--- src/rtl/sipo_reg_if.sv ---
// Port bundle for sipo_reg: serial write strobe and data in, parallel word and ready pulse out.
// wr_en_i acts as a valid with an implicit always-high ready: every bit presented with wr_en_i=1 is taken on that edge.
interface sipo_reg_if #(
    parameter int OUTPUT_BW = 8
);
    localparam int CNT_W = $clog2(OUTPUT_BW);

    logic                 wr_en_i;
    logic                 serial_data_i;
    logic [OUTPUT_BW-1:0] dout_bus_o;
    logic                 data_ready_o;
    logic [CNT_W-1:0]     dbg_bit_cnt_o;

    modport master (
        output wr_en_i,
        output serial_data_i,
        input  dout_bus_o,
        input  data_ready_o,
        input  dbg_bit_cnt_o
    );

    modport slave (
        input  wr_en_i,
        input  serial_data_i,
        output dout_bus_o,
        output data_ready_o,
        output dbg_bit_cnt_o
    );
endinterface

--- src/rtl/sipo_reg.sv ---
// Serial-in parallel-out register: collects OUTPUT_BW serial bits and publishes each
// completed word on a registered bus with a one-cycle ready pulse.
module sipo_reg #(
    parameter int OUTPUT_BW = 8,
    parameter int MSB_FIRST = 1
) (
    input  logic       clk_i,
    input  logic       reset_i,
    sipo_reg_if.slave  bus
);
    localparam int CNT_W = $clog2(OUTPUT_BW);
    localparam logic [CNT_W-1:0] LAST_CNT = CNT_W'(OUTPUT_BW - 1);

    logic [OUTPUT_BW-1:0] r_shift;
    logic [CNT_W-1:0]     r_cnt;
    logic [OUTPUT_BW-1:0] r_dout;
    logic                 r_ready;

    logic [OUTPUT_BW-1:0] w_shift_next;
    logic                 w_last;

    // The completed word is taken from the next-shift value so the final bit is included on its own edge.
    generate
        if (MSB_FIRST != 0) begin : g_msb_first
            assign w_shift_next = {r_shift[OUTPUT_BW-2:0], bus.serial_data_i};
        end else begin : g_lsb_first
            assign w_shift_next = {bus.serial_data_i, r_shift[OUTPUT_BW-1:1]};
        end
    endgenerate

    assign w_last = bus.wr_en_i && (r_cnt == LAST_CNT);

    always_ff @(posedge clk_i or negedge reset_i) begin
        if (!reset_i) begin
            r_shift <= '0;
            r_cnt   <= '0;
            r_dout  <= '0;
            r_ready <= 1'b0;
        end else begin
            r_ready <= w_last;
            if (bus.wr_en_i) begin
                r_shift <= w_shift_next;
                r_cnt   <= w_last ? '0 : r_cnt + 1'b1;
            end
            if (w_last) begin
                r_dout <= w_shift_next;
            end
        end
    end

    assign bus.dout_bus_o    = r_dout;
    assign bus.data_ready_o  = r_ready;
    assign bus.dbg_bit_cnt_o = r_cnt;
endmodule

--- src/flat_wrapper.sv ---
// flat-port wrapper written by rule: the top's interface ports become plain ports
module sipo_reg_flat 
#(
    parameter int OUTPUT_BW = 8,
    parameter int MSB_FIRST = 1
)
  (clk_i, reset_i, bus_wr_en_i, bus_serial_data_i, bus_dout_bus_o, bus_data_ready_o, bus_dbg_bit_cnt_o);
  sipo_reg_if #(.OUTPUT_BW(OUTPUT_BW)) bus_i ();
  input  logic clk_i;
  input  logic reset_i;
  input wire logic [$bits(bus_i.wr_en_i)-1:0] bus_wr_en_i;
  input wire logic [$bits(bus_i.serial_data_i)-1:0] bus_serial_data_i;
  output wire logic [$bits(bus_i.dout_bus_o)-1:0] bus_dout_bus_o;
  output wire logic [$bits(bus_i.data_ready_o)-1:0] bus_data_ready_o;
  output wire logic [$bits(bus_i.dbg_bit_cnt_o)-1:0] bus_dbg_bit_cnt_o;
  assign bus_i.wr_en_i = bus_wr_en_i;
  assign bus_i.serial_data_i = bus_serial_data_i;
  assign bus_dout_bus_o = bus_i.dout_bus_o;
  assign bus_data_ready_o = bus_i.data_ready_o;
  assign bus_dbg_bit_cnt_o = bus_i.dbg_bit_cnt_o;
  sipo_reg #(.OUTPUT_BW(OUTPUT_BW), .MSB_FIRST(MSB_FIRST)) u_core (.clk_i(clk_i), .reset_i(reset_i), .bus(bus_i));
endmodule
--- config.mk ---
export PLATFORM = ihp-sg13g2
export DESIGN_NAME = sipo_reg_flat
export DESIGN_NICKNAME = d
export VERILOG_FILES = /design/src/rtl/sipo_reg_if.sv /design/src/rtl/sipo_reg.sv /design/src/flat_wrapper.sv
export SDC_FILE = /design/constraint.sdc
export NUM_CORES = 1
export LEC_CHECK = 0
export BUFFER_PORTS_ARGS = -buffer_cell sg13g2_buf_2
export CORE_AREA = 18 18 81 84
export CTS_CLUSTER_DIAMETER = 50
export CTS_CLUSTER_SIZE = 7
export DETAILED_ROUTE_END_ITERATION = 8
export DIE_AREA = 0 0 99 102
export GPL_TIMING_DRIVEN = 0
export MAX_ROUTING_LAYER = Metal4
export SETUP_SLACK_MARGIN = 0.4
export SLEW_MARGIN = 5
export SYNTH_ARGS = -nofsm -noshare
export SYNTH_HDL_FRONTEND = slang
export SYNTH_SLANG_ARGS = --single-unit
--- constraint.sdc ---
create_clock -name clk_i -period 1.26 [get_ports clk_i]
set_input_delay 0.252 -clock clk_i [delete_from_list [all_inputs] [get_ports clk_i]]
set_output_delay 0.252 -clock clk_i [all_outputs]
set_load 0.05 [all_outputs]
--- ihp-sg13g2_excerpts/config.mk ---
# Excerpt of ihp-sg13g2/config.mk
# The design's config.mk overrides what is set with ?=.
export DONT_USE_CELLS += \
sg13g2_lgcp_1 \
sg13g2_sighold \
sg13g2_slgcp_1 \
sg13g2_dfrbp_2
export CORE_MARGIN ?= 17.5
export PLACE_DENSITY ?= 0.65
export MIN_ROUTING_LAYER    ?= Metal2
export MAX_ROUTING_LAYER    ?= Metal5
--- ihp-sg13g2_excerpts/tech.lef ---
# Excerpt of ihp-sg13g2/lef/sg13g2_tech.lef
LAYER Metal2
  TYPE ROUTING ;
  DIRECTION VERTICAL ;
  PITCH 0.48 ;
  WIDTH 0.20 ;
END Metal2
LAYER Metal3
  TYPE ROUTING ;
  DIRECTION HORIZONTAL ;
  PITCH 0.42 ;
  WIDTH 0.20 ;
END Metal3
LAYER Metal4
  TYPE ROUTING ;
  DIRECTION VERTICAL ;
  PITCH 0.48 ;
  WIDTH 0.20 ;
END Metal4
LAYER Metal5
  TYPE ROUTING ;
  DIRECTION HORIZONTAL ;
  PITCH 0.42 ;
  WIDTH 0.20 ;
END Metal5
# Excerpt of ihp-sg13g2/lef/sg13g2_stdcell.lef
SITE CoreSite
  CLASS CORE ;
  SIZE 0.48 BY 3.78 ;
END CoreSite
--- ihp-sg13g2_excerpts/setRC.tcl ---
# Excerpt of ihp-sg13g2/setRC.tcl
# Resistance in kohm and capacitance in pF, per um of wire. Final timing uses extracted values instead.
set_layer_rc -layer Metal2 -resistance 2.53519E-03 -capacitance 1.69121E-04
set_layer_rc -layer Metal3 -resistance 1.54329E-03 -capacitance 1.82832E-04
set_layer_rc -layer Metal4 -resistance 6.31424E-04 -capacitance 1.66454E-04
set_layer_rc -layer Metal5 -resistance 6.84051E-04 -capacitance 8.57431E-05
set_wire_rc -signal -resistance 2.07259E-03 -capacitance 1.73072E-04
set_wire_rc -clock -resistance 2.48603E-03 -capacitance 1.44812E-04
--- ihp-sg13g2_excerpts/cells.lib ---
/* Parts of the Liberty data used for synthesis and timing (excerpt, values as in the source). It
   holds, for a selection of cell families, the type with the most instances after synthesis of the
   first run. It also covers part of the worst setup path after synthesis of the first run. Delay
   tables are given for some arcs of that path. Everything else is left out. */
/* ihp-sg13g2/lib/sg13g2_stdcell_typ_1p20V_25C.lib */
library (sg13g2_stdcell_typ_1p20V_25C) {
  delay_model : table_lookup;
  capacitive_load_unit (1,pf);
  leakage_power_unit : "1pW";
  time_unit : "1ns";
  voltage_unit : "1V";
  input_threshold_pct_fall : 50;
  input_threshold_pct_rise : 50;
  nom_temperature : 25;
  nom_voltage : 1.2;
  output_threshold_pct_fall : 50;
  output_threshold_pct_rise : 50;
  slew_lower_threshold_pct_fall : 20;
  slew_lower_threshold_pct_rise : 20;
  slew_upper_threshold_pct_fall : 80;
  slew_upper_threshold_pct_rise : 80;
  operating_conditions (sg13g2_stdcell_typ_1p20V_25C) {
    process : 1;
    temperature : 25;
    voltage : 1.2;
  }
  lu_table_template (TIMING_DELAY_7x7ds1) {
    variable_1 : input_net_transition;
    variable_2 : total_output_net_capacitance;
  }
  cell (sg13g2_buf_4) {
    area : 14.5152;
    cell_leakage_power : 337.354;
    pin (X) {
      direction : "output";
      function : "A";
      max_capacitance : 1.2;
      timing () {
        related_pin : "A";
        timing_sense : positive_unate;
        timing_type : combinational;
        cell_fall (TIMING_DELAY_7x7ds1) {
          index_1 ("0.0186, 0.0966, 0.174, 0.3294, 0.6408, 1.263, 2.5074");
          index_2 ("0.001, 0.0936, 0.156, 0.2592, 0.432, 0.72, 1.2");
          values ( \
            "0.0624446, 0.126646, 0.162059, 0.219971, 0.3164, 0.47678, 0.744084", \
            "0.0998451, 0.165055, 0.200625, 0.258456, 0.354944, 0.515315, 0.782426", \
            "0.124525, 0.191821, 0.227359, 0.285247, 0.381483, 0.541902, 0.809068", \
            "0.159644, 0.231784, 0.267445, 0.325087, 0.421314, 0.581694, 0.848629", \
            "0.206049, 0.287523, 0.324136, 0.381138, 0.476863, 0.636349, 0.903047", \
            "0.260422, 0.356317, 0.393672, 0.451581, 0.546171, 0.704788, 0.970741", \
            "0.316414, 0.433542, 0.476436, 0.536923, 0.632485, 0.792146, 1.05667" \
          );
        }
      }
    }
    pin (A) {
      direction : "input";
      capacitance : 0.00370215;
    }
  }
  cell (sg13g2_dfrbpq_1) {
    area : 48.9888;
    cell_leakage_power : 510.516;
    pin (Q) {
      direction : "output";
      function : "IQ";
      max_capacitance : 0.3;
    }
    pin (CLK) {
      direction : "input";
      capacitance : 0.00276968;
    }
    pin (D) {
      direction : "input";
      capacitance : 0.00141962;
    }
    pin (RESET_B) {
      direction : "input";
      capacitance : 0.00508666;
    }
    ff (IQ,IQN) {
      clear : "RESET_B'";
      clocked_on : "CLK";
      next_state : "D";
    }
  }
  cell (sg13g2_mux2_1) {
    area : 18.144;
    cell_leakage_power : 246.339;
    pin (X) {
      direction : "output";
      function : "(!S*A0)+(S*A1)";
      max_capacitance : 0.3;
    }
    pin (A0) {
      direction : "input";
      capacitance : 0.00278055;
    }
    pin (A1) {
      direction : "input";
      capacitance : 0.00288461;
    }
    pin (S) {
      direction : "input";
      capacitance : 0.00505031;
    }
  }
  cell (sg13g2_nand4_1) {
    area : 10.8864;
    cell_leakage_power : 91.5718;
    pin (Y) {
      direction : "output";
      function : "!(A*B*C*D)";
      max_capacitance : 0.3;
      timing () {
        related_pin : "D";
        timing_sense : negative_unate;
        timing_type : combinational;
        cell_fall (TIMING_DELAY_7x7ds1) {
          index_1 ("0.0186, 0.0966, 0.174, 0.3294, 0.6408, 1.263, 2.5074");
          index_2 ("0.001, 0.0234, 0.039, 0.0648, 0.108, 0.18, 0.3");
          values ( \
            "0.0829563, 0.26089, 0.383439, 0.585524, 0.924268, 1.4886, 2.429", \
            "0.108794, 0.289985, 0.412895, 0.615797, 0.954387, 1.51909, 2.45905", \
            "0.1265, 0.313436, 0.436884, 0.639755, 0.978807, 1.54337, 2.48389", \
            "0.15249, 0.354015, 0.480567, 0.684932, 1.02435, 1.58912, 2.53059", \
            "0.187634, 0.422377, 0.557601, 0.77073, 1.11463, 1.68012, 2.62139", \
            "0.228723, 0.531543, 0.685669, 0.918641, 1.28188, 1.86062, 2.80524", \
            "0.284925, 0.693449, 0.885356, 1.15815, 1.56272, 2.18255, 3.1595" \
          );
        }
      }
    }
    pin (A) {
      direction : "input";
      capacitance : 0.00287103;
    }
    pin (B) {
      direction : "input";
      capacitance : 0.00301034;
    }
    pin (C) {
      direction : "input";
      capacitance : 0.00302907;
    }
    pin (D) {
      direction : "input";
      capacitance : 0.00299934;
    }
  }
  cell (sg13g2_xnor2_1) {
    area : 14.5152;
    cell_leakage_power : 194.767;
    pin (Y) {
      direction : "output";
      function : "!(A^B)";
      max_capacitance : 0.3;
    }
    pin (A) {
      direction : "input";
      capacitance : 0.00562179;
    }
    pin (B) {
      direction : "input";
      capacitance : 0.00508831;
    }
  }
}
[Cells and area after synthesis of the first run, for the excerpt's cell types]
Instances and area
  dfrbpq_1: count 19, total area 930.8 um^2
  mux2_1: count 15, total area 272.2 um^2
  xnor2_1: count 2, total area 29.0 um^2
  buf_4: count 1, total area 14.5 um^2
  nand4_1: count 1, total area 10.9 um^2
  types not in the excerpt (5): count 5, total area 45.4 um^2
  all cells: count 43, total area 1302.7 um^2

[Worst setup path after synthesis of the first run, arc by arc]
Ideal clock, no wire load.
Start of the path
  path type: reg2reg
  launch clock arrival: 0.0000 ns
Arc by arc
  dfrbpq_1: timing arc CLK -> Q, transitions rise -> rise, input transition 0.0000 ns, load 0.0645 pF, cell delay 0.3270 ns, output arrival 0.3270 ns
  nand4_1: timing arc D -> Y, transitions rise -> fall, input transition 0.2680 ns, load 0.0036 pF, cell delay 0.1645 ns, output arrival 0.4914 ns
  buf_4: timing arc A -> X, transitions fall -> fall, input transition 0.1116 ns, load 0.0428 pF, cell delay 0.1343 ns, output arrival 0.6257 ns
  mux2_1: timing arc S -> X, transitions fall -> rise, input transition 0.0493 ns, load 0.0014 pF, cell delay 0.1299 ns, output arrival 0.7556 ns
End of the path
  data arrival time: 0.7556 ns
  required time: 1.1392 ns
  setup slack: 0.3836 ns

==> summary.md, run 1 <==
| Metric | Value |
|---|---|
| Status | finished clean |
| DRT Pass-1 Iters | 4 |
| Routed Antenna Nets | 0 |
| I/O Pins | 16 |
| Max clock buf depth | 2 |
| Total CTS buffers | 5 |
| Share of Yosys cell area claimed by the top area cell type | 0.714 |
| Post-synthesis mux area share | 0.209 |
| First-pass GRT wire length | 2850 microns |
| Reg2Reg Setup Slack | 0.46 ns |
| Synth Register Bits | 19 |
| Chip width | 99 microns |
| # Taps | 0 |
| N_diodes | 0 |
| CP Depth | 1 |
| Worst r2r src | u_core.bus.dbg_bit_cnt_o[0]$_DFFE_PN0P_ |
| Hold Vio Cnt, Final | 0 |
| Netlist Area Pre-Place | 1300 sq um |
| Leakage Power | 161 nW |
| Initial core utilization | 0.325 |
| Non-Filler Instances | 71 |
| Avg Inst Size Synth | 30.3 sq um |
| MaxCap Viol Count | 0 |
| Commonest cells post-synth | dfrbpq_1, mux2_1, xnor2_1 |
| Largest fanout on the critical path | 5 |
| Most frequent cell after synthesis | dfrbpq_1 |
| Top delay family on crit path | flip-flops |
| Final Setup Violations | 0 |
| Worst-Skew Late Latency | 0.19 ns |
| FF-to-FF path depth | 4 |
| Routed via count | 371 |
| Top post-synthesis cells by area | dfrbpq_1, mux2_1, xnor2_1 |
| Antenna violations before repair | 0 |
| TritonCTS clock tree | done |
| Setup Buffers After CTS | 0 |
| Pins Over Slew Limit | 0 |
| RSZ-0062 raised after global routing | false |
| First DRT Iteration DRCs | 25 |
| Simple-gate share of the synthesized area | 0.0209 |
| Crit start category | flip-flop |
| Post-synth top flop | dfrbpq_1 |
| Yosys warnings | 1 |
| WL final | 1840 microns |
| Worst-margin pin slew | 0.212 ns |
| CTS root buffer | buf_2 |
| DIE HEIGHT | 102 microns |
| Crit path kind | flip-flop to primary output |
| Sequential cell area fraction in the yosys report | 0.714 |
| Number of global-route vias before repair | 440 |
| WL per Instance | 26.0 microns |
| Clock-pin slew of the registers on the worst-case setup and hold paths | 0.06 ns |
| Hold crit path type | input port to flip-flop |
| Final RePlAce weighted congestion | 0.579 |
| Crit. End Element | primary output |
| CP max stage delay | 0.22 ns |
| GRT Residual Overflow | 0 |
| Largest family of logic cells by synthesized area | multiplexers |
| WP buf/inv | 1 |
| Worst Setup SP | u_core.bus.dbg_bit_cnt_o[0]$_DFFE_PN0P_ |
| HP Start | bus_serial_data_i |
| Dpl hpwl | 1450 microns |
| Clock Skew | 0.00977 ns |
| Nets@finish | 74 |
| Die Area | 10100 sq um |
| Max-fanout violation count | 0 |
| Synthesized Nets | 47 |
| Clock sink total | 19 |
| Vias per cell | 5.23 |
| Pwr Density | 1340 nW/um^2 |
| Maximum VDD drop | 4.85 mV |
| Fmax | 1230 MHz |
| Worst path arrival time | 0.56 ns |
| Overall routing resource usage | 0.0392 |
| Crit path cell chain | buf_2 |
| Worst endpoint required time | 1.01 ns |
| Library cells used by synthesis | 10 |
| Slowest cell on the critical path | dfrbpq_2 |
| Post-synthesis xor/xnor area fraction | 0.0334 |
| Slew HR | 0.916 |
| Cell count after synthesis | 43 |
| # rows | 17 |
| FF-to-FF End | u_core.bus.dout_bus_o[5]$_DFFE_PN0P_ |
| DRC Markers | 0 |
| Inst Count DP | 63 |
| Post-synthesis compound-gate area fraction | 0 |
| Largest area contributor in the netlist | dfrbpq_1 |
| Tcrit/Tclk final | 0.643 |
| Critical path endpoint | bus_dbg_bit_cnt_o[0] |
| Port Buf Inserts | 15 |
| Pin count of the biggest net entering global routing | 9 |
| H-tree Lvls | 2 |
| Share of layout cells above drive strength 1 | 0.352 |
| Setup TNS | 0 ns |
| Area Overhead vs Synth | 19.5% |
| Tmin final | 0.810 ns |
| Core ar. | 4010 sq um |
-- layer usage --
metal | GRT usage | vias up | routed length [microns]
Metal5 | - | - | 0
Metal4 | 0 | 0 | 0
Metal3 | 0.0453 | 0 | 806
Metal2 | 0.0705 | 153 | 1040
Metal1 | - | 218 | -
-- how the worst min path moves through the flow --
stage	slack, ns	end	cells after the start
6_report	0.26	u_core.bus.dout_bus_o[0]$_DFFE_PN0P_	2
5_1_grt	0.24	u_core.bus.dout_bus_o[0]$_DFFE_PN0P_	2
4_1_cts	0.26	u_core.bus.dout_bus_o[0]$_DFFE_PN0P_	2
3_5_place_dp	0.29	u_core.bus.dbg_bit_cnt_o[0]$_DFFE_PN0P_	1
3_3_place_gp	0.28	u_core.bus.dbg_bit_cnt_o[0]$_DFFE_PN0P_	1
2_1_floorplan	0.30	u_core.bus.dout_bus_o[7]$_DFFE_PN0P_	1
-- sequential cells by signal, indices dropped and copies added (netlist names) --
signal,count
u_core.bus.data_ready_o,1
u_core.bus.dbg_bit_cnt_o,3
u_core.bus.dout_bus_o,8
u_core.r_shift,7
-- cells in the final DEF, fill, tap and decap left out --
cell / instances
buf_1: 6
buf_2: 20
buf_4: 3
dfrbpq_1: 17
dfrbpq_2: 2
inv_1: 2
mux2_1: 15
nand2_1: 1
nand3_1: 1
nand4_1: 1
xnor2_1: 2
xor2_1: 1
-- what timing repair did --
action	in CTS	in global routing
gates cloned	0	0
endpoints found under the hold margin	0	0
gates resized for setup	2	1
pin swaps	0	1
hold buffers	0	0
endpoints found under the setup margin	7	3
-- power breakdown --
group	switching (mW)	internal, mW
combinational	0.389	0.243
sequential	0.0990	1.13
clock	0.124	0.0988
total	0.612	1.47
-- cell type report --
class,count,area (sq um)
Timing Repair Buffer,20,185
Multi-Input combinational cell,21,343
Fill cell,250,2450
Sequential cell,19,934
Buffer,2,23.6
Clock buffer,7,59.9
Inverter,1,5.44
Clock inverter,1,5.44
-- through the flow --
step	total power [mW]	util	setup slack, ns	hold WS [ns]	area, sq um
final	2.09	0.388	0.450	0.257	1560
after global routing	2.18	0.388	0.383	0.241	1560
after CTS	2.11	0.387	0.432	0.256	1550
after detailed placement	1.88	0.369	0.264	0.289	1480
after global placement	1.85	0.360	0.461	0.275	1440
after floorplan	1.68	-	0.427	0.299	1310
-- cells by family (layout without fill, tap and decap cells) --
kind of cell           Yosys count  count (layout)
flip-flops                      19              19
multiplexers                    15              15
XOR/XNOR                         3               3
AND/OR/NAND/NOR                  3               3
buffers and inverters            3              31
(Power assumes the default switching activity.)
==> run 2, diff against run 1 <==
ABC_AREA = 1   (was unset)
clock period = 0.8 ns   (was 1.26 ns; I/O delays follow)
==> run 2 against run 1 <==
  * Sequential cell count did not move
  * Die area did not move
  * Design area rose by 36%
  * Highest routed layer is now Metal4
  * Register-to-register slack got worse by 0.37 ns
  * Global-route usage rose by 1.5 points
  * Worst hold slack got worse by 0.091 ns
  * Cell count rose by 52%
  * Clock skew rose by 0.0018 ns
  * Critical endpoint is now u_core.bus.dout_bus_o[0]$_DFFE_PN0P_
  * Largest cell class unchanged
  * Worst setup slack got worse by 0.36 ns
  * Clock power rose by 61%
  * Sequential share of layout area fell by 15 points
  * First-iteration DRC count fell by 16%
==> summary.md, run 2 <==
| Metric | Value |
|---|---|
| Clock sink total | 19 (unchanged) |
| Worst path arrival time | 0.78 ns (+0.22 ns) |
| Synth Register Bits | 19 (unchanged) |
| I/O Pins | 16 (unchanged) |
| Routed via count | 571 (+54%) |
| Hold Vio Cnt, Final | 0 (unchanged) |
| Clock Power Share | 0.090 (-0.017) |
| Most common cell after layout, fill and taps aside | dfrbpq_2 |
| MaxCap Viol Count | 0 (unchanged) |
| Pins Over Slew Limit | 0 (unchanged) |
| Total CTS buffers | 5 (unchanged) |
| RSZ-0062 raised after global routing | true |
| First-pass GRT wire length | 4070 microns (+43%) |
| Reg power frac | 0.484 (-0.106) |
| Netlist Area Pre-Place | 1350 sq um (+3.6%) |
| Avg Inst Size Synth | 19.6 sq um (-35%) |
| Synthesized Nets | 73 (+55%) |
| Clock-pin slew of the registers on the worst-case setup and hold paths | 0.06 ns (about the same) |
| DRC Markers | 0 (unchanged) |
| Commonest cells post-synth | nor2_1, dfrbpq_1, nor3_1 |
| First DRT Iteration DRCs | 21 (-16%) |
| N_diodes | 0 (unchanged) |
| Reg area | 960 sq um (+2.7%) |
| Worst-Skew Late Latency | 0.19 ns (about the same) |
| H-tree Lvls | 2 (unchanged) |
| Final RePlAce weighted congestion | 0.581 (+0.38%) |
| Chip width | 99 microns (unchanged) |
| Die Area | 10100 sq um (unchanged) |
| Hold crit path type | input port to flip-flop |
| Worst-margin pin slew | 0.117 ns (-0.0943 ns) |
| Footprint of the multi-input gates | 481 sq um (+40%) |
| DRT Pass-1 Iters | 3 (-1) |
| Pin count of the biggest net entering global routing | 9 (unchanged) |
| Count of hold-fix buffers inserted at cts | 0 (unchanged) |
| Crit path kind | flip-flop to flip-flop |
| Vias per cell | 5.29 (+1.2%) |
| Fmax | 1410 MHz |
| Core ar. | 4010 sq um (unchanged) |
| Clock Skew | 0.0116 ns (+0.00184 ns) |
| Largest family of logic cells by synthesized area | simple AND/OR/NAND/NOR gates |
| Post-synthesis mux area share | 0.0134 (-0.195) |
| Cell count after synthesis | 69 (+60%) |
| Tmin final | 0.711 ns |
| Switch share | 0.305 (+0.0112) |
| Post-Route Utilization | 0.529 (+0.140) |
| Post-synthesis xor/xnor area fraction | 0.0215 (-0.0119) |
| Routed Antenna Nets | 0 (unchanged) |
| CTS root buffer | buf_2 |
| WHS Path Cells | 2 (unchanged) |
| Pwr Density | 1890 nW/um^2 (+41%) |
| WL final | 2400 microns (+30%) |
| DIE HEIGHT | 102 microns (unchanged) |
| Worst endpoint required time | 0.87 ns (-0.14 ns) |
| Share of Yosys cell area claimed by the top area cell type | 0.690 (-0.0250) |
| TritonCTS clock tree | done |
| Most frequent cell after synthesis | nor2_1 |
| GRT Residual Overflow | 0 (unchanged) |
| Largest fanout on the critical path | 8 (+3) |
| # rows | 17 (unchanged) |
| Tcrit/Tclk final | 0.889 |
| Yosys warnings | 1 (unchanged) |
| # Taps | 0 (unchanged) |
| Library cells used by synthesis | 15 (+5) |
| Post-synth top flop | dfrbpq_1 |
| Nets@finish | 111 (+50%) |
| Dpl hpwl | 1620 microns (+11%) |
| Crit start category | flip-flop |
| Area Overhead vs Synth | 57.0% |
| Sequential cell area fraction in the yosys report | 0.690 (-0.0250) |
| Initial core utilization | 0.337 (+0.0118) |
| Status | finished clean |
| Switching Power | 1.22 mW (+100%) |
| Antenna violations before repair | 0 (unchanged) |
| WL per Instance | 22.3 microns (-14%) |
| Commonest non-fill, non-tap cells in the layout | dfrbpq_2, nor2_1, buf_8 |
| Fill cells | 227 (-9.2%) |
| Leakage Power | 137 nW (-15%) |
| Share of layout cells above drive strength 1 | 0.648 (+0.296) |
| Maximum VDD drop | 9.40 mV (+94%) |
| Combinational Power Share | 0.426 (+0.123) |
| Post-synthesis compound-gate area fraction | 0.0403 (+0.0403) |
| Internal Power | 2.79 mW (+89%) |
| Simple-gate share of the synthesized area | 0.211 (+0.190) |
| Max clock buf depth | 2 (unchanged) |
| Crit. End Element | flip-flop |
| Number of global-route vias before repair | 646 (+47%) |
| Max reg flops | 8 (unchanged) |
| Top post-synthesis cells by area | dfrbpq_1, nor2_1, nor3_1 |
| Final Setup Violations | 0 (unchanged) |
| Largest area contributor in the netlist | dfrbpq_1 |
| Max-fanout violation count | 0 (unchanged) |
| Port Buf Inserts | 15 (unchanged) |
| Overall routing resource usage | 0.0543 (+0.0151) |
| Total power | 4.01 mW (+92%) |
| FF-to-FF path depth | 5 (+1) |
| Slew HR | 0.953 (+0.0376) |
## run 2: per-stage QoR
stage / cell area (sq um) / worst slack [ns] / TNS (ns) / hold WS (ns) / instances
after global placement: 1560 / 0.0160 / 0 / 0.268 / 84
after detailed placement: 1610 / -0.126 / -0.931 / 0.278 / 91
after floorplan: 1430 / 0.0349 / 0 / 0.257 / 69
after CTS: 2050 / 0.0853 / 0 / 0.162 / 105
after global routing: 2120 / 0.0298 / 0 / 0.141 / 108
final: 2120 / 0.0886 / 0 / 0.165 / 108
## run 2: cell type report
type | instances | area share
buffer | 2 | 0.0325
clock inverter | 1 | 0.00257
clock buffer | 7 | 0.0283
timing repair buffer | 31 | 0.247
inverter | 3 | 0.0103
sequential | 19 | 0.453
multi-input combinational | 45 | 0.227
## run 2: power by group through the flow
stage	combinational [mW]	sequential [mW]	clock (mW)
5_1_grt	1.82	1.97	0.410
2_1_floorplan	0.272	2.35	0
6_report	1.71	1.94	0.359
4_1_cts	1.62	1.94	0.367
3_3_place_gp	1.03	1.89	0
3_5_place_dp	1.06	1.90	0
## run 2: repair_timing
item / in CTS / in global routing
setup buffers: 6 / 3
setup endpoints to repair: 47 / 31
gates resized for setup: 53 / 13
pin swaps: 11 / 9
cloned: 0 / 0
## run 2: final timing paths
path                                                    startpoint                                    to  slack (ns)
setup / recovery           u_core.bus.dbg_bit_cnt_o[0]$_DFFE_PN0P_  u_core.bus.dout_bus_o[0]$_DFFE_PN0P_        0.09
hold / removal                                   bus_serial_data_i         u_core.r_shift[0]$_DFFE_PN0P_        0.17
setup reg to reg           u_core.bus.dbg_bit_cnt_o[0]$_DFFE_PN0P_  u_core.bus.dout_bus_o[0]$_DFFE_PN0P_        0.09
hold reg to reg                      u_core.r_shift[4]$_DFFE_PN0P_         u_core.r_shift[5]$_DFFE_PN0P_        0.31
max in group asynchronous                                  reset_i     u_core.bus.data_ready_o$_DFF_PN0_        0.43
min in group asynchronous                                  reset_i  u_core.bus.dout_bus_o[5]$_DFFE_PN0P_        0.24
## run 2: kinds of logic (layout without fill, tap and decap cells)
| kind of cell | after synthesis | after routing |
|---|---|---|
| flops | 19 | 19 |
| xor+xnor | 2 | 2 |
| compound gates | 6 | 6 |
| buf+inv | 5 | 44 |
| simple gates | 36 | 36 |
| mux | 1 | 1 |
## run 2: worst max-delay path, cell delays in order, from the launching register on
cell and delay [ns]:
dfrbpq_2 0.21, nand2_2 0.07, buf_8 0.10, buf_16 0.08
nor3_2 0.08, nor2_1 0.05
## run 2: per-layer routing
metal   part of all wire  vias up  wire length (microns)  track usage
Metal5                 0        -                      0            -
Metal4            0.0033        0                      8            0
Metal3              0.40        4                    953       0.0572
Metal2              0.60      254                   1440        0.105
Metal1                 -      313                      -            -
